### config.mk
export PLATFORM = ihp-sg13g2
export DESIGN_NAME = icache_ctrl
export DESIGN_NICKNAME = d
export VERILOG_FILES = /design/src/rtl/icache_ctrl_pkg.sv /design/src/rtl/icache_fill_seq.sv /design/src/rtl/icache_ctrl.sv
export SDC_FILE = /design/constraint.sdc
export NUM_CORES = 1
export LEC_CHECK = 0
export ABC_AREA = 1
export BUFFER_PORTS_ARGS = -buffer_cell sg13g2_buf_2
export CAP_MARGIN = 0
export CORE_MARGIN = 30
export CORE_UTILIZATION = 33
export CTS_CLUSTER_SIZE = 7
export DETAILED_ROUTE_END_ITERATION = 8
export PLACE_DENSITY = 0.78
export SLEW_MARGIN = 10
export SYNTH_ARGS = -nofsm -noshare
export SYNTH_HDL_FRONTEND = slang
export SYNTH_SLANG_ARGS = --single-unit
### constraint.sdc
create_clock -name clk -period 1 [get_ports clk]
set_clock_uncertainty 0.2 [all_clocks]
set_input_delay 0.25 -clock clk [delete_from_list [all_inputs] [get_ports clk]]
set_output_delay 0.25 -clock clk [all_outputs]
set_load 0.03 [all_outputs]
### src/rtl/icache_ctrl_pkg.sv
// icache_ctrl_pkg: shared mem_sys constants, controller state encodings and fill-offset helper
package icache_ctrl_pkg;
  localparam int L1_TAG_WIDTH = 6;
  localparam int L1_INDEX_WIDTH = 4;
  localparam int L1_OFFSET_WIDTH = 6;
  localparam int L1_ICACHE_DATA_WIDTH = 64;
  localparam int L1_ADDR_WIDTH = L1_TAG_WIDTH + L1_INDEX_WIDTH + L1_OFFSET_WIDTH;
  localparam int L1_LINE_WORDS = 8;
  localparam int L1_WORD_BITS = $clog2(L1_LINE_WORDS);
  localparam logic [2:0] ST_IDLE = 3'd0;
  localparam logic [2:0] ST_LOOKUP = 3'd1;
  localparam logic [2:0] ST_MEM_REQ = 3'd2;
  localparam logic [2:0] ST_FILL = 3'd3;
  localparam logic [2:0] ST_RESP = 3'd4;
  typedef enum logic [2:0] {
    IDLE = ST_IDLE,
    LOOKUP = ST_LOOKUP,
    MEM_REQ = ST_MEM_REQ,
    FILL = ST_FILL,
    RESP = ST_RESP
  } state_t;
  function automatic logic [L1_OFFSET_WIDTH-1:0] word_offset(input logic [L1_WORD_BITS-1:0] w);
    return {w, 3'b000};
  endfunction
endpackage

### src/rtl/icache_fill_seq.sv
// icache_fill_seq: line-fill beat sequencer (word pointer with wrap, beat count, store offset)
module icache_fill_seq
  import icache_ctrl_pkg::*;
(
  input  logic                       clk,
  input  logic                       rst,
  input  logic                       load,
  input  logic [L1_WORD_BITS-1:0]    start_word,
  input  logic                       beat,
  output logic [L1_OFFSET_WIDTH-1:0] offset,
  output logic                       first,
  output logic                       last
);
  logic [L1_WORD_BITS-1:0] word_q, word_d, cnt_q, cnt_d;
  // word pointer wraps mod 8 from the start word; cnt tracks beats independently of the start
  always_comb begin
    word_d = load ? start_word : beat ? word_q + 1'b1 : word_q;
    cnt_d = load ? '0 : beat ? cnt_q + 1'b1 : cnt_q;
  end
  // sequencer state
  always_ff @(posedge clk or posedge rst) begin
    if (rst) begin
      word_q <= '0;
      cnt_q <= '0;
    end else begin
      word_q <= word_d;
      cnt_q <= cnt_d;
    end
  end
  assign offset = word_offset(word_q);
  assign first = beat && cnt_q == '0;
  assign last = beat && cnt_q == L1_WORD_BITS'(L1_LINE_WORDS - 1);
endmodule

### src/rtl/icache_ctrl.sv
// icache_ctrl: L1 icache fetch controller (lookup, line refill, response); ICACHE_CRITICAL_WORD_FIRST_EN enables wrap-order fill with early response
module icache_ctrl
  import icache_ctrl_pkg::*;
(
  input  logic                            clk,
  input  logic                            rst,
  input  logic                            req_valid,
  input  logic [L1_ADDR_WIDTH-1:0]        req_addr,
  output logic                            req_ready,
  output logic                            rsp_valid,
  output logic [L1_ICACHE_DATA_WIDTH-1:0] rsp_data,
  output logic                            rsp_err,
  output logic                            mem_req_valid,
  output logic [L1_ADDR_WIDTH-1:0]        mem_req_addr,
  input  logic                            mem_req_ready,
  input  logic                            mem_rsp_valid,
  input  logic [L1_ICACHE_DATA_WIDTH-1:0] mem_rsp_data,
  output logic                            st_enable,
  output logic                            st_comp,
  output logic                            st_write,
  output logic                            st_valid_in,
  output logic [L1_TAG_WIDTH-1:0]         st_tag,
  output logic [L1_INDEX_WIDTH-1:0]       st_index,
  output logic [L1_OFFSET_WIDTH-1:0]      st_offset,
  output logic [L1_ICACHE_DATA_WIDTH-1:0] st_data_in,
  input  logic                            st_hit,
  input  logic                            st_valid,
  input  logic                            st_err,
  input  logic [L1_ICACHE_DATA_WIDTH-1:0] st_data_out
);
  state_t state_q, state_d;
  logic [L1_ADDR_WIDTH-1:0] addr_q, addr_d;
  logic [L1_OFFSET_WIDTH-1:0] fill_off;
  logic [L1_WORD_BITS-1:0] start_word;
  logic load, beat, first, last, found;
  assign req_ready = state_q == IDLE;
  assign mem_req_valid = state_q == MEM_REQ;
  assign load = mem_req_valid && mem_req_ready;
  assign beat = state_q == FILL && mem_rsp_valid;
  assign found = st_err || (st_hit && st_valid);
  assign st_tag = addr_q[L1_ADDR_WIDTH-1 -: L1_TAG_WIDTH];
  assign st_index = addr_q[L1_OFFSET_WIDTH +: L1_INDEX_WIDTH];
`ifdef ICACHE_CRITICAL_WORD_FIRST_EN
  assign start_word = addr_q[5:3];
  assign mem_req_addr = {addr_q[L1_ADDR_WIDTH-1:L1_OFFSET_WIDTH], word_offset(start_word)};
`else
  assign start_word = '0;
  assign mem_req_addr = {addr_q[L1_ADDR_WIDTH-1:L1_OFFSET_WIDTH], {L1_OFFSET_WIDTH{1'b0}}};
`endif
  icache_fill_seq u_fill_seq (
    .clk        (clk),
    .rst        (rst),
    .load       (load),
    .start_word (start_word),
    .beat       (beat),
    .offset     (fill_off),
    .first      (first),
    .last       (last)
  );
  // next state, store drive and response muxing
  always_comb begin
    state_d = state_q;
    addr_d = addr_q;
    rsp_valid = 1'b0;
    rsp_err = 1'b0;
    rsp_data = '0;
    st_enable = 1'b0;
    st_comp = 1'b0;
    st_write = 1'b0;
    st_valid_in = 1'b0;
    st_offset = addr_q[L1_OFFSET_WIDTH-1:0];
    st_data_in = '0;
    unique case (state_q)
      IDLE: begin
        addr_d = req_valid ? req_addr : addr_q;
        state_d = req_valid ? LOOKUP : IDLE;
      end
      LOOKUP, RESP: begin
        st_enable = 1'b1;
        st_comp = 1'b1;
        rsp_valid = found || state_q == RESP;
        rsp_err = st_err;
        rsp_data = rsp_valid && !st_err ? st_data_out : '0;
        state_d = rsp_valid ? IDLE : MEM_REQ;
      end
      MEM_REQ: state_d = mem_req_ready ? FILL : MEM_REQ;
      FILL: begin
        st_enable = beat;
        st_write = beat;
        st_valid_in = beat;
        st_offset = fill_off;
        st_data_in = beat ? mem_rsp_data : '0;
`ifdef ICACHE_CRITICAL_WORD_FIRST_EN
        rsp_valid = first;
        rsp_data = first ? mem_rsp_data : '0;
        state_d = last ? IDLE : FILL;
`else
        state_d = last ? RESP : FILL;
`endif
      end
      default: state_d = IDLE;
    endcase
  end
  // controller state and request register
  always_ff @(posedge clk or posedge rst) begin
    if (rst) begin
      state_q <= IDLE;
      addr_q <= '0;
    end else begin
      state_q <= state_d;
      addr_q <= addr_d;
    end
  end
  // a re-lookup after a complete fill can only hit
  always_ff @(posedge clk) begin
    if (!rst && state_q == RESP) assert (st_hit && st_valid);
  end
endmodule

# Word level (Yosys, flattened, before mapping)

Index checks and enable logic that the tools add are counted.

Flip-flop bits (word level): 25
Logic and storage cells: 42

Add/subtract/negate cells: 2
Eq/ne operators: 5
Multiplexer cells: 19
Reductions and logical operators: 12

Operator list:

| operator            | count |
|---|---|
| $mux 64             | 4 |
| $mux 3              | 5 |
| $pmux 3 s4          | 1 |
| $add 3x1->3 const B | 2 |
| $eq 3x2->1 const B  | 2 |
| $eq 3x3->1 const B  | 2 |
| $mux 1              | 6 |
| $mux 6              | 1 |
| $logic_and 1x1->1   | 5 |
| $eq 3x1->1 const B  | 1 |
| $logic_not 3->1     | 1 |
| $logic_or 1x1->1    | 2 |
| $mux 2              | 1 |
| $pmux 1 s2          | 1 |
| $reduce_and 2->1    | 1 |
| $reduce_bool 2->1   | 1 |
| $reduce_or 2->1     | 1 |
| $logic_not 1->1     | 1 |

# Depth between registers and ports, before layout

Gate-level depths: netlist of run 1.

Depth in word-level cells: 6
Mapped depth: 7
Depth with buffers taken out: 6

# Cells and area by module

From an unflattened synthesis of run 1, not the netlist that was laid out.

Cell total of the unflattened synthesis: 320
Area, all modules: 4314.6 um2

Modules (own cells, without submodules):

| module          | instances | cells each | area an instance (um2) |
|---|---|---|---|
| icache_ctrl     | 1         | 277        | 3679.6 |
| icache_fill_seq | 1         | 43         | 635.0 |

# Worst setup path after synthesis of run 1

OpenSTA, ideal clock, no wires.

Path type: reg-to-output
Start point: register state_q[0]
End point: output rsp_data[53]
Arrival time: 0.888 ns
Setup slack: -0.338 ns
Cell stages (with the launch flop): 8
Buffers on the path: 1
Path through: dfrbpq_1 inv_2 nor3_2 nand2_1 nand2_2 inv_8 buf_8 nor2_1

Cells in the longest elaborated chain, start to end: 5
Elaborated cells on any way between the ends: 7
Classes of those cells: eq/ne (2); mux (2); reduce/logical (3)

RTL lines:

| item                   | RTL line                             | text |
|---|---|---|
| start, declared        | icache_ctrl.sv:31                    | `state_t state_q, state_d;` |
| start signal, assigned | icache_ctrl.sv:110                   | `state_q <= state_d;` |
| $eq 3x3->1             | icache_ctrl.sv:73, icache_ctrl.sv:81 |  |
| $logic_or 1x1->1       | icache_ctrl.sv:81                    | `rsp_valid = found \|\| state_q == RESP;` |
| $logic_and 1x1->1      | icache_ctrl.sv:83                    | `rsp_data = rsp_valid && !st_err ? st_data_out : '0;` |
| $mux 64                | icache_ctrl.sv:83                    |  |
| $mux 64 *              | icache_ctrl.sv:73                    | `unique case (state_q)` |
| end, declared          | icache_ctrl.sv:11                    | `output logic [L1_ICACHE_DATA_WIDTH-1:0] rsp_data,` |

Mark *: on every way between the ends. The rest lies on a longest branch, timed or not.

# Worst setup path after layout of run 1

Start point: register state_q[0]
End point: output st_data_in[34]

Cells in the longest elaborated chain, start to end: 4

RTL lines:

| item              | RTL line                             | text |
|---|---|---|
| $eq 3x2->1 *      | icache_ctrl.sv:39, icache_ctrl.sv:73 |  |
| $logic_and 1x1->1 | icache_ctrl.sv:39                    | `assign beat = state_q == FILL && mem_rsp_valid;` |
| $mux 64           | icache_ctrl.sv:92                    | `st_data_in = beat ? mem_rsp_data : '0;` |
| $mux 64 *         | icache_ctrl.sv:73                    |  |
| end, declared     | icache_ctrl.sv:25                    | `output logic [L1_ICACHE_DATA_WIDTH-1:0] st_data_in,` |

Marks and branches as above.

==> results_tabular.tex, run 1 <==
\begin{tabular}{lr}
\hline
Metric & Value \\
\hline
\multicolumn{2}{l}{\textbf{Cells and area}} \\
Count of inserted antenna diode cells & 0 \\
Number of nets at the end of the flow & roughly 900 \\
Post-route cell area & roughly 11000 µm² \\
Area Overhead vs Synth & 142\% \\
Share of post-route cells with drive strength above 1 & 69.7\% \\
Post-route non-filler standard cell count & 750 \\
End-of-flow core utilization & roughly four fifths \\
\multicolumn{2}{l}{\textbf{Yosys}} \\
Syn Area/Cell & between 10 and 15 µm² \\
Mapped cell area & between 4000 and 5000 µm² \\
Synth warnings & 1 \\
Number of synthesized register bits & 25 \\
Most frequently used flop master after synthesis & dfrbpq\_1 \\
Sequential-to-total area share from yosys stat & between 20\% and 30\% \\
Unique masters post-synth & 26 \\
Number of instances in the synthesized netlist & between 300 and 400 \\
\multicolumn{2}{l}{\textbf{Worst setup path}} \\
Ordered cell list for the critical path & buf\_2, nand4\_1, buf\_2, buf\_8, buf\_1, nor2b\_1, buf\_2 \\
Crit path buf inv count & 5 \\
Crit-path slowest cell & dfrbpq\_2 \\
Kind of critical path & flip-flop to output pin \\
Most frequent cell on the critical path & buf\_2 \\
Kind of launch point of the worst setup path & flip-flop \\
Kind of cell adding the most delay to the critical path & buffers and inverters \\
Data arrival time at the worst-slack endpoint & 1240 ps \\
Required time of the critical path & 550 ps \\
Highest net fanout along the worst path & 8 \\
Worst stage delay on the critical path & about 200 ps \\
Crit. End Element & output pin \\
\multicolumn{2}{l}{\textbf{Clocking}} \\
Clock slew at reported path FFs & about 50 ps \\
CTS tree & done \\
Clock Tree Root & buf\_4 \\
Max Buffers Root-to-Sink & 2 \\
Clk Latency, worst-skew pair & roughly 200 ps \\
CTS Sinks & 25 \\
Cts bufs inserted & 5 \\
Total number of H-tree levels & 2 \\
\multicolumn{2}{l}{\textbf{GRT}} \\
Wire length of the first global-routing pass & $\sim$37000 µm \\
Total congestion overflow after global routing & 0 \\
Maximum number of pins on one net before global-route repair & 9 \\
Via count of the first global-routing pass & $\sim$3900 \\
GRT Resource Usage Total & a little under an eighth \\
Antenna violations before repair & 0 \\
\multicolumn{2}{l}{\textbf{Run status}} \\
Violated checks & negative setup slack \\
Outcome & finished with violations \\
\multicolumn{2}{l}{\textbf{Route}} \\
Number of DRC markers after the initial detailed-route iteration & 393 \\
Final ANT Viol Nets & 0 \\
Routed length per instance & between 40 and 50 µm \\
Number of search-and-repair iterations in the first detailed-routing pass & 4 \\
Post-detailed-routing wire length & just over 30000 µm \\
Remaining design rule violation count & 0 \\
Routed vias & $\sim$4300 \\
Post-DR vias/cell & 5.67 \\
\multicolumn{2}{l}{\textbf{Power}} \\
Switch share & between 30\% and 40\% \\
Power share of the combinational group & a little under three quarters \\
Leakage & 330 nW \\
Psw & between 3 and 4 mW \\
IR drop worst, VDD & between 10000 and 15000 µV \\
Sequential power share & approximately 24\% \\
Power density normalized to cell area & about 850 nW/µm² \\
Clock share of power & about 4.7\% \\
Design internal power & $\sim$5.4 mW \\
Overall Power & $\sim$9 mW \\
\multicolumn{2}{l}{\textbf{Floorplan}} \\
DIE AREA & just over 30000 µm² \\
Die Span X & about 170 µm \\
I/O pin cnt & 320 \\
Starting density of the core & between 30 and 40\% \\
Die H & roughly 170 µm \\
Total core area & roughly 13000 µm² \\
Tap cells & 0 \\
Number of placement rows & 30 \\
\multicolumn{2}{l}{\textbf{Placed design}} \\
Placement Cell Area & 7910 µm² \\
Instance count after placement with tap cells included & between 700 and 800 \\
Number of I/O port buffers & approximately 310 \\
Final HPWL DP & 20500 µm \\
Routability congestion estimate & 0.660 \\
\multicolumn{2}{l}{\textbf{Timing}} \\
Headroom to the max-slew limit & between 90\% and 100\% \\
Endpoints failing hold & 0 \\
Minimum hold slack & $\sim$38 ps \\
Minimum setup slack in the final design & -685 ps \\
Tightest Pin Transition & about 150 ps \\
Number of pins exceeding their max-slew limit in the final report & 0 \\
Fmax & 593 MHz \\
Setup repair after global routing missed its margin & true \\
Final Critical Period & 1690 ps \\
Pins over their fanout limit & 0 \\
Final setup violation count & $\sim$170 \\
Share of the clock period used by the worst path after layout & 169\% \\
\multicolumn{2}{l}{\textbf{Job}} \\
Number of maximum-capacitance constraint violations & 0 \\
\multicolumn{2}{l}{\textbf{Worst hold path}} \\
Type of the tightest min-delay check & primary input to flip-flop \\
\hline
\end{tabular}
==> cells by family (layout without fill, tap and decap cells) <==
group,after synthesis,count (layout),synth area share [%]
XOR/XNOR,2,2,0.668
buffers and inverters,81,440,16.2
AO/OA/AOI/OAI,19,19,4.05
AND/OR/NAND/NOR,256,256,49.9
multiplexers,2,2,0.834
other,1,6,0.167
flip-flops,25,25,28.2
==> tightest hold or removal path, cell delays in order <==
cell     delay (ps)
buf_2            60
inv_1            30
o21ai_1          60
==> final timing paths <==
kind | start | to | slack (ps) | cells past startpoint
max | state_q[0] | st_data_in[34] | -690 | 7
min | req_addr[11] | addr_q[11] | 40 | 3
max reg2reg | state_q[0] | u_fill_seq.word_q[2] | -670 | 14
min reg2reg | addr_q[2] | addr_q[2] | 100 | 2
max in group asynchronous | rst | addr_q[6] | 290 | 3
min in group asynchronous | rst | u_fill_seq.word_q[2] | 120 | 2
==> cell usage in the layout (no fill, tap or decap), types with 2 or more instances in the layout <==
cell	n
nand2_1	93
nor2b_2	48
o21ai_1	18
buf_2	191
inv_2	6
mux2_2	2
nor2b_1	20
nand3_1	14
nand2_2	6
dfrbpq_2	12
dfrbpq_1	13
tielo	6
inv_1	23
buf_8	144
buf_16	11
buf_4	33
nor2_2	66
inv_8	2
nor3_2	2
nor2_1	3
buf_1	30
==> final cells by class <==
class                           instances  area (µm²)
Fill cell                             423        2420
Clock inverter                          3        16.3
Sequential cell                        25        1250
Timing Repair Buffer                  404        6250
Multi-Input combinational cell        279        2710
Inverter                               28         189
Clock buffer                            5        72.6
Tie cell                                6        43.5
==> registers in the layout (all words and copies together), names as in the netlist <==
signal	count
addr_q	16
state_q	3
u_fill_seq.cnt_q	3
u_fill_seq.word_q	3
==> power by group through the flow <==
stage	clock, mW	sequential [mW]	combinational (mW)
after detailed placement	0	2.11	4.31
after CTS	0.427	2.09	5.52
after floorplan	0	2.06	2.70
final	0.418	2.16	6.33
after global routing	0.464	2.18	6.57
after global placement	0	2.10	4.23
==> layer usage <==
layer / wire length (µm) / vias to the layer above / GRT usage [%]
Metal1: - / 1870 / -
Metal2: 17200 / 2143 / 32.7
Metal3: 11100 / 239 / 15.4
Metal4: 1990 / 2 / 0.188
Metal5: 6 / - / 0
==> stage by stage <==
stage          setup slack [ps]  TNS [ps]
2_1_floorplan              -232    -29330
5_1_grt                    -743    -99580
3_5_place_dp               -424    -52090
3_3_place_gp               -382    -48220
6_report                   -685    -88170
4_1_cts                    -546    -76250
==> timing repair <==
item	in CTS	in global routing
setup buffers	38	12
endpoints found under the hold margin	0	0
pin swaps	14	12
endpoints found under the setup margin	167	187
resized for setup	259	90
hold buffers	0	0
==> cell usage after synthesis (3+ instances only) <==
| cell | n | area share [%] |
|---|---|---|
| nor2b_1 | 67 | 14 |
| nand2_1 | 97 | 16 |
| o21ai_1 | 18 | 3.8 |
| buf_2 | 8 | 1.7 |
| nor2_1 | 34 | 5.7 |
| dfrbpq_1 | 25 | 28 |
| nor2_2 | 35 | 8.8 |
| buf_8 | 6 | 3.3 |
| buf_1 | 34 | 5.7 |
| nand3_1 | 14 | 2.9 |
| buf_4 | 5 | 1.7 |
| inv_1 | 24 | 3.0 |
| inv_2 | 3 | 0.50 |
(Power assumes the default switching activity.)
==> inputs of run 2 (changes only) <==
--- a/config.mk
+++ b/config.mk
@@ -9,10 +9,11 @@
 export BUFFER_PORTS_ARGS = -buffer_cell sg13g2_buf_2
 export CAP_MARGIN = 0
 export CORE_MARGIN = 30
-export CORE_UTILIZATION = 33
+export CORE_UTILIZATION = 37
+export CTS_CLUSTER_DIAMETER = 60
 export CTS_CLUSTER_SIZE = 7
 export DETAILED_ROUTE_END_ITERATION = 8
-export PLACE_DENSITY = 0.78
+export PLACE_DENSITY = 0.83
 export SLEW_MARGIN = 10
 export SYNTH_ARGS = -nofsm -noshare
 export SYNTH_HDL_FRONTEND = slang
==> constraint.sdc (replaced) <==
create_clock -name clk -period 1.81 [get_ports clk]
set_clock_uncertainty 0.2 [all_clocks]
set_input_delay 0.4525 -clock clk [delete_from_list [all_inputs] [get_ports clk]]
set_output_delay 0.4525 -clock clk [all_outputs]
set_load 0.03 [all_outputs]
==> run 2 against run 1 <==
Net effect:
- count of clock-buffer cells in the layout is the same
- wire length down 14%
- largest power group unchanged
- sequential share of layout area up 3.0 points
- the run still ends with negative setup slack unresolved
==> results_tabular.tex, run 2 (synthesis results as in run 1) <==
\begin{tabular}{lr}
\hline
Metric & Value \\
\hline
\multicolumn{2}{l}{\textbf{Route}} \\
Final ANT Viol Nets & 0 \\
Metal2 Wirelength & around 13000 µm \\
Routed length per instance & around 36 µm \\
Number of search-and-repair iterations in the first detailed-routing pass & 4 \\
Post-DR vias/cell & 5.45 \\
Number of DRC markers after the initial detailed-route iteration & about 290 \\
Post-detailed-routing wire length & 26100 µm \\
Metal4 routed wirelength & roughly 940 µm \\
Remaining design rule violation count & 0 \\
Metal3 wire length & between 10000 and 15000 µm \\
Routed vias & 3933 \\
\multicolumn{2}{l}{\textbf{Cells and area}} \\
Number of flip-flops under the largest register name & 16 \\
Register with the most flip-flops & addr\_q \\
Commonest cells after routing, fill and taps aside & 295 x buf\_2, 93 x nand2\_1, 49 x nor2b\_1 \\
Share of post-route cells with drive strength above 1 & between 60 and 70\% \\
Fill cell instance count of the final layout & approximately 520 \\
Post-route non-filler standard cell count & 721 \\
End-of-flow core utilization & roughly 73\% \\
Most common cell after layout, fill and taps aside & buf\_2 \\
Number of nets at the end of the flow & 872 \\
Area Overhead vs Synth & 90.6\% \\
Count of inserted antenna diode cells & 0 \\
\multicolumn{2}{l}{\textbf{Worst setup path}} \\
Kind of critical path & primary input to output pin \\
Reg2Reg Setup Slack & roughly 550 ps \\
R2r worst-path depth & 5 \\
Crit. End Element & output pin \\
Reg-to-reg critical path endpoint & addr\_q[5] \\
Data arrival time at the worst-slack endpoint & 1200 ps \\
Required time of the critical path & approximately 1200 ps \\
End point of the critical path & rsp\_data[10] \\
Startpoint of the most critical register-to-register path & state\_q[0] \\
Highest net fanout along the worst path & 8 \\
Worst Setup SP & st\_valid \\
Kind of launch point of the worst setup path & primary input \\
\multicolumn{2}{l}{\textbf{GRT}} \\
Maximum number of pins on one net before global-route repair & 9 \\
Total congestion overflow after global routing & 0 \\
Via count of the first global-routing pass & $\sim$3500 \\
Antenna violations before repair & 0 \\
Wire length of the first global-routing pass & between 30000 and 40000 µm \\
GRT Resource Usage Total & between 10\% and 20\% \\
\multicolumn{2}{l}{\textbf{Clocking}} \\
CTS Sinks & 25 \\
Cts bufs inserted & 5 \\
CTS tree & done \\
Clock Tree Root & buf\_4 \\
Cts hold-fix bufs & 0 \\
Clk Latency, worst-skew pair & 190 ps \\
Total number of H-tree levels & 2 \\
Max Buffers Root-to-Sink & 2 \\
Clock slew at reported path FFs & around 50 ps \\
\multicolumn{2}{l}{\textbf{Timing}} \\
Pins over their fanout limit & 0 \\
Headroom to the max-slew limit & between 90\% and 100\% \\
Setup repair after global routing missed its margin & true \\
Endpoints failing hold & 0 \\
Final Critical Period & around 1800 ps \\
Final setup violation count & 12 \\
Number of pins exceeding their max-slew limit in the final report & 0 \\
Tightest Pin Transition & approximately 230 ps \\
Fmax & approximately 540 MHz \\
Share of the clock period used by the worst path after layout & 102\% \\
Setup TNS & -104 ps \\
Minimum setup slack in the final design & -39.4 ps \\
Minimum hold slack & about 90 ps \\
\multicolumn{2}{l}{\textbf{Floorplan}} \\
Die H & between 150 and 200 µm \\
Tap cells & 0 \\
Total core area & $\sim$11000 µm² \\
Die Span X & between 150 and 200 µm \\
Number of placement rows & 28 \\
I/O pin cnt & 320 \\
Starting density of the core & 38.0\% \\
DIE AREA & 28400 µm² \\
\multicolumn{2}{l}{\textbf{Placed design}} \\
Routability congestion estimate & $\sim$0.65 \\
Final HPWL DP & between 20000 and 25000 µm \\
Number of I/O port buffers & about 310 \\
Instance count after placement with tap cells included & slightly above 700 \\
\multicolumn{2}{l}{\textbf{Power}} \\
Power density normalized to cell area & about 470 nW/µm² \\
IR drop worst, VDD & approximately 6600 µV \\
Leakage & just under 300 nW \\
\multicolumn{2}{l}{\textbf{Run status}} \\
Violated checks & negative setup slack \\
Outcome & finished with violations \\
\multicolumn{2}{l}{\textbf{Job}} \\
Number of maximum-capacitance constraint violations & 0 \\
\multicolumn{2}{l}{\textbf{Worst hold path}} \\
Type of the tightest min-delay check & flip-flop to flip-flop \\
\hline
\end{tabular}
## run 2: cell count changes in the layout (fill, tap and decap cells not counted), moves of 5 or more
cell,delta
buf_8,-115
nor2_2,-21
buf_2,+104
buf_1,-5
nor2_1,+21
buf_4,-12
dfrbpq_2,-9
nor2b_2,-29
nor2b_1,+29
dfrbpq_1,+9
## run 2: what timing repair did
item	CTS	global route
gates resized for setup	49	69
setup buffers	1	5
pin swaps	2	6
setup endpoints to repair	97	104
cloned	0	0
## run 2: cell type report
cell class | count | area, µm² | area share, %
tie | 6 | 43.5 | 0.525
timing repair buffer | 375 | 4230 | 51.0
multi-input combinational | 279 | 2530 | 30.5
clock buffer | 5 | 72.6 | 0.875
clock inverter | 3 | 16.3 | 0.197
inverter | 28 | 171 | 2.06
sequential | 25 | 1230 | 14.8
## run 2: worst min-delay path by stage
stage / depth (start not counted) / from / slack [ps] / end
detailed placement: 2 / addr_q[2] / 80 / addr_q[2]
floorplan: 2 / addr_q[0] / 70 / addr_q[0]
CTS: 2 / addr_q[2] / 90 / addr_q[2]
global route: 2 / addr_q[2] / 110 / addr_q[2]
global placement: 2 / addr_q[2] / 80 / addr_q[2]
finish: 2 / addr_q[2] / 90 / addr_q[2]
## run 2: worst max-delay path: stages
cell and delay [ps]:
buf_16 50, nand2_2 60, nand2_2 50, nand2_2 60
nand2_2 80, inv_8 60, buf_16 90, buf_1 80
nor2_2 70, buf_2 140
## run 2: power by group
part | total (mW) | switching, mW | internal (mW)
logic | 2.48 | 1.44 | 1.04
clock network | 0.226 | 0.119 | 0.107
registers | 1.16 | 0.108 | 1.06
total | 3.87 | 1.66 | 2.20
## run 2: routing by layer
metal	part of all wire (%)	track usage (%)
Metal2	51	24.9
Metal3	44	17.3
Metal4	3.6	0.441
Metal5	1.1	0.0992
## run 2: metrics by stage
step / power, mW / setup slack (ps) / instance area (µm²)
after floorplan: 2.50 / 84.8 / 4390
after global placement: 3.21 / -77.3 / 7300
after detailed placement: 3.26 / -203 / 7320
after CTS: 3.60 / -11.0 / 7690
after global routing: 4.04 / -70.7 / 8290
final: 3.87 / -39.4 / 8290
==> inputs of run 3 (changes only) <==
--- a/config.mk
+++ b/config.mk
@@ -5,15 +5,14 @@
 export SDC_FILE = /design/constraint.sdc
 export NUM_CORES = 1
 export LEC_CHECK = 0
-export ABC_AREA = 1
 export BUFFER_PORTS_ARGS = -buffer_cell sg13g2_buf_2
 export CAP_MARGIN = 0
 export CORE_MARGIN = 30
-export CORE_UTILIZATION = 37
+export CORE_UTILIZATION = 36
 export CTS_CLUSTER_DIAMETER = 60
 export CTS_CLUSTER_SIZE = 7
 export DETAILED_ROUTE_END_ITERATION = 8
-export PLACE_DENSITY = 0.83
+export PLACE_DENSITY = 0.93
 export SLEW_MARGIN = 10
 export SYNTH_ARGS = -nofsm -noshare
 export SYNTH_HDL_FRONTEND = slang
==> run 3 against run 2 <==
Net effect:
- the run still ends with negative setup slack unresolved
- hold slack better by 31 ps
- highest routed layer unchanged
- die area is 1.5% lower
- register-to-register slack worse by 90 ps
- area after synthesis is 4.9% lower
- sequential share of layout area is 0.64 points lower
==> results_tabular.tex, run 3 <==
\begin{tabular}{lr}
\hline
Metric & Value \\
\hline
\multicolumn{2}{l}{\textbf{Run status}} \\
Outcome & finished with violations \\
Violated checks & negative setup slack \\
\multicolumn{2}{l}{\textbf{Clocking}} \\
Clk Latency, worst-skew pair & roughly 200 ps \\
Max Buffers Root-to-Sink & 2 \\
CTS Sinks & 25 \\
Clock slew at reported path FFs & about 50 ps \\
Clock Tree Root & buf\_4 \\
Total number of H-tree levels & 2 \\
Cts bufs inserted & 5 \\
CTS tree & done \\
\multicolumn{2}{l}{\textbf{Cells and area}} \\
Commonest cells after routing, fill and taps aside & 258 x buf\_2, 77 x inv\_1, 64 x and2\_1 \\
Post-route cell area & approximately 8700 µm² \\
End-of-flow core utilization & between 70\% and 80\% \\
Register with the most flip-flops & addr\_q \\
Share of post-route cells with drive strength above 1 & 59.8\% \\
Sequential Area & about 1200 µm² \\
Most common cell after layout, fill and taps aside & buf\_2 \\
Post-route non-filler standard cell count & around 700 \\
Area Overhead vs Synth & 110\% \\
Fill cell instance count of the final layout & 451 \\
Number of flip-flops under the largest register name & 16 \\
Count of inserted antenna diode cells & 0 \\
Area taken by multi-input logic gates & around 2400 µm² \\
Number of nets at the end of the flow & between 800 and 900 \\
\multicolumn{2}{l}{\textbf{Timing}} \\
Minimum hold slack & approximately 120 ps \\
Endpoints failing hold & 0 \\
Share of the clock period used by the worst path after layout & 104\% \\
Number of pins exceeding their max-slew limit in the final report & 0 \\
Minimum setup slack in the final design & -66.5 ps \\
Setup TNS & -1270 ps \\
Tightest Pin Transition & approximately 240 ps \\
Pins over their fanout limit & 0 \\
Setup repair after global routing missed its margin & true \\
Final Critical Period & around 1900 ps \\
Fmax & between 500 and 600 MHz \\
Final setup violation count & 46 \\
Headroom to the max-slew limit & 90.6\% \\
\multicolumn{2}{l}{\textbf{Placed design}} \\
Instance count after placement with tap cells included & $\sim$680 \\
Post-placement worst setup slack & -82.1 ps \\
Final HPWL DP & 21500 µm \\
Placement Cell Area & 7100 µm² \\
Number of I/O port buffers & 313 \\
Routability congestion estimate & about 0.66 \\
\multicolumn{2}{l}{\textbf{Worst hold path}} \\
Type of the tightest min-delay check & flip-flop to flip-flop \\
Worst Hold Path EP & addr\_q[2] \\
Hold depth & 1 \\
Startpoint of the lowest-slack hold path & addr\_q[2] \\
\multicolumn{2}{l}{\textbf{Floorplan}} \\
Die Span X & $\sim$170 µm \\
Die H & approximately 170 µm \\
DIE AREA & between 20000 and 30000 µm² \\
Number of placement rows & 28 \\
I/O pin cnt & 320 \\
Starting density of the core & $\sim$37\% \\
Tap cells & 0 \\
Total core area & between 10000 and 15000 µm² \\
\multicolumn{2}{l}{\textbf{Worst setup path}} \\
Worst Setup SP & st\_hit \\
Kind of critical path & primary input to output pin \\
R2r worst-path depth & 5 \\
Highest net fanout along the worst path & 7 \\
Startpoint of the most critical register-to-register path & state\_q[1] \\
Reg-to-reg critical path endpoint & addr\_q[6] \\
Reg2Reg Setup Slack & approximately 460 ps \\
Kind of launch point of the worst setup path & primary input \\
Crit. End Element & output pin \\
Data arrival time at the worst-slack endpoint & between 1000 and 1500 ps \\
Required time of the critical path & about 1200 ps \\
\multicolumn{2}{l}{\textbf{Yosys}} \\
Cell types occupying the most area after synthesis & dfrbpq\_1 30\%, and2\_1 16\%, nor3\_1 15\%, inv\_1 9.7\%, mux2\_1 8.8\% \\
Post-synthesis share of cell area spent on and, or, nand and nor gates & a little under two fifths \\
Most frequently used flop master after synthesis & dfrbpq\_1 \\
Number of instances in the synthesized netlist & approximately 360 \\
Commonest cells in the netlist & 74 x inv\_1, 72 x and2\_1, 67 x nor3\_1 \\
Area share of the largest cell type after synthesis & roughly 30\% \\
Mapped cell area & approximately 4100 µm² \\
Main combinational cell family by area after synthesis & simple AND/OR/NAND/NOR gates \\
Cell with the most instances after synthesis & inv\_1 \\
Synthesized-area fraction occupied by ao, oa, aoi and oai cells & under 10\% \\
Sequential-to-total area share from yosys stat & between 20\% and 30\% \\
Xor-xnor portion of the synthesized cell area & 0\% \\
Unique masters post-synth & 23 \\
Number of synthesized register bits & 25 \\
Synth warnings & 1 \\
Syn Area/Cell & 11.6 µm² \\
Biggest area consumer among synthesized cells & dfrbpq\_1 \\
Multiplexer share of the synthesized area & under 10\% \\
\multicolumn{2}{l}{\textbf{Route}} \\
Metal2 Wirelength & around 16000 µm \\
Metal4 routed wirelength & approximately 2800 µm \\
Routed length per instance & between 40 and 50 µm \\
Final ANT Viol Nets & 0 \\
Remaining design rule violation count & 0 \\
Number of DRC markers after the initial detailed-route iteration & 360 \\
Post-DR vias/cell & approximately 5.8 \\
Number of search-and-repair iterations in the first detailed-routing pass & 4 \\
Metal3 wire length & 9820 µm \\
Routed vias & $\sim$4000 \\
Post-detailed-routing wire length & roughly 29000 µm \\
\multicolumn{2}{l}{\textbf{GRT}} \\
Via count of the first global-routing pass & between 3000 and 4000 \\
Antenna violations before repair & 0 \\
Total congestion overflow after global routing & 0 \\
Maximum number of pins on one net before global-route repair & 9 \\
GRT Resource Usage Total & between 10\% and 20\% \\
Wire length of the first global-routing pass & 32400 µm \\
\multicolumn{2}{l}{\textbf{Power}} \\
IR drop worst, VDD & $\sim$11000 µV \\
Power density normalized to cell area & about 500 nW/µm² \\
Leakage & between 200 and 300 nW \\
Overall Power & 4.33 mW \\
\multicolumn{2}{l}{\textbf{Job}} \\
Number of maximum-capacitance constraint violations & 0 \\
\hline
\end{tabular}
[run 3: cell count changes after synthesis, moves of 34 or more]
cell     previous run  this run
nand2_1            97         6
and2_1              1        72
nor3_1              1        67
nor2b_1            67         3
inv_1              24        74
nor2_2             35         1
[run 3: where the power goes]
| group | switching, mW | internal (mW) | total, mW |
|---|---|---|---|
| Combinational | 1.61 | 1.26 | 2.88 |
| Clock | 0.126 | 0.107 | 0.233 |
| Sequential | 0.125 | 1.10 | 1.22 |
[run 3: worst max-delay path by stage]
stage	end	cells past startpoint	slack (ps)
2_1_floorplan	rsp_data[10]	5	-60
5_1_grt	rsp_data[51]	7	-110
3_5_place_dp	rsp_data[52]	7	-80
4_1_cts	st_data_in[4]	6	-10
3_3_place_gp	rsp_data[50]	7	-9
6_report	rsp_data[33]	7	-70
[run 3: what timing repair did]
action / CTS / global route
hold buffers: 0 / 0
setup endpoints to repair: 114 / 118
gates resized for setup: 61 / 145
endpoints found under the hold margin: 0 / 0
pin swaps: 3 / 9
setup buffers: 10 / 4
[run 3: kinds of logic after synthesis]
family	count (synthesis)
flops	25
compound gates	13
buf+inv	128
simple gates	171
mux	20
other cells	1
[run 3: routing by layer]
metal / share of wire, % / up-vias / track usage [%]
Metal5: 0.48 / - / 0.237
Metal4: 9.6 / 6 / 0.823
Metal3: 34 / 294 / 14.5
Metal2: 55 / 1939 / 30.7
Metal1: - / 1784 / -
[run 3: worst max-delay path, cell delays in order]
cell and delay, ps:
buf_2 60, and2_1 110, a21oi_2 110, buf_8 120
buf_2 110, nor3_2 100, buf_2 160
[run 3: layout make-up]
class / count / area share [%]
timing repair buffer: 382 / 51.4
sequential: 25 / 14.2
clock inverter: 3 / 0.188
clock buffer: 5 / 0.838
inverter: 74 / 4.65
multi-input combinational: 204 / 28.2
tie: 6 / 0.503
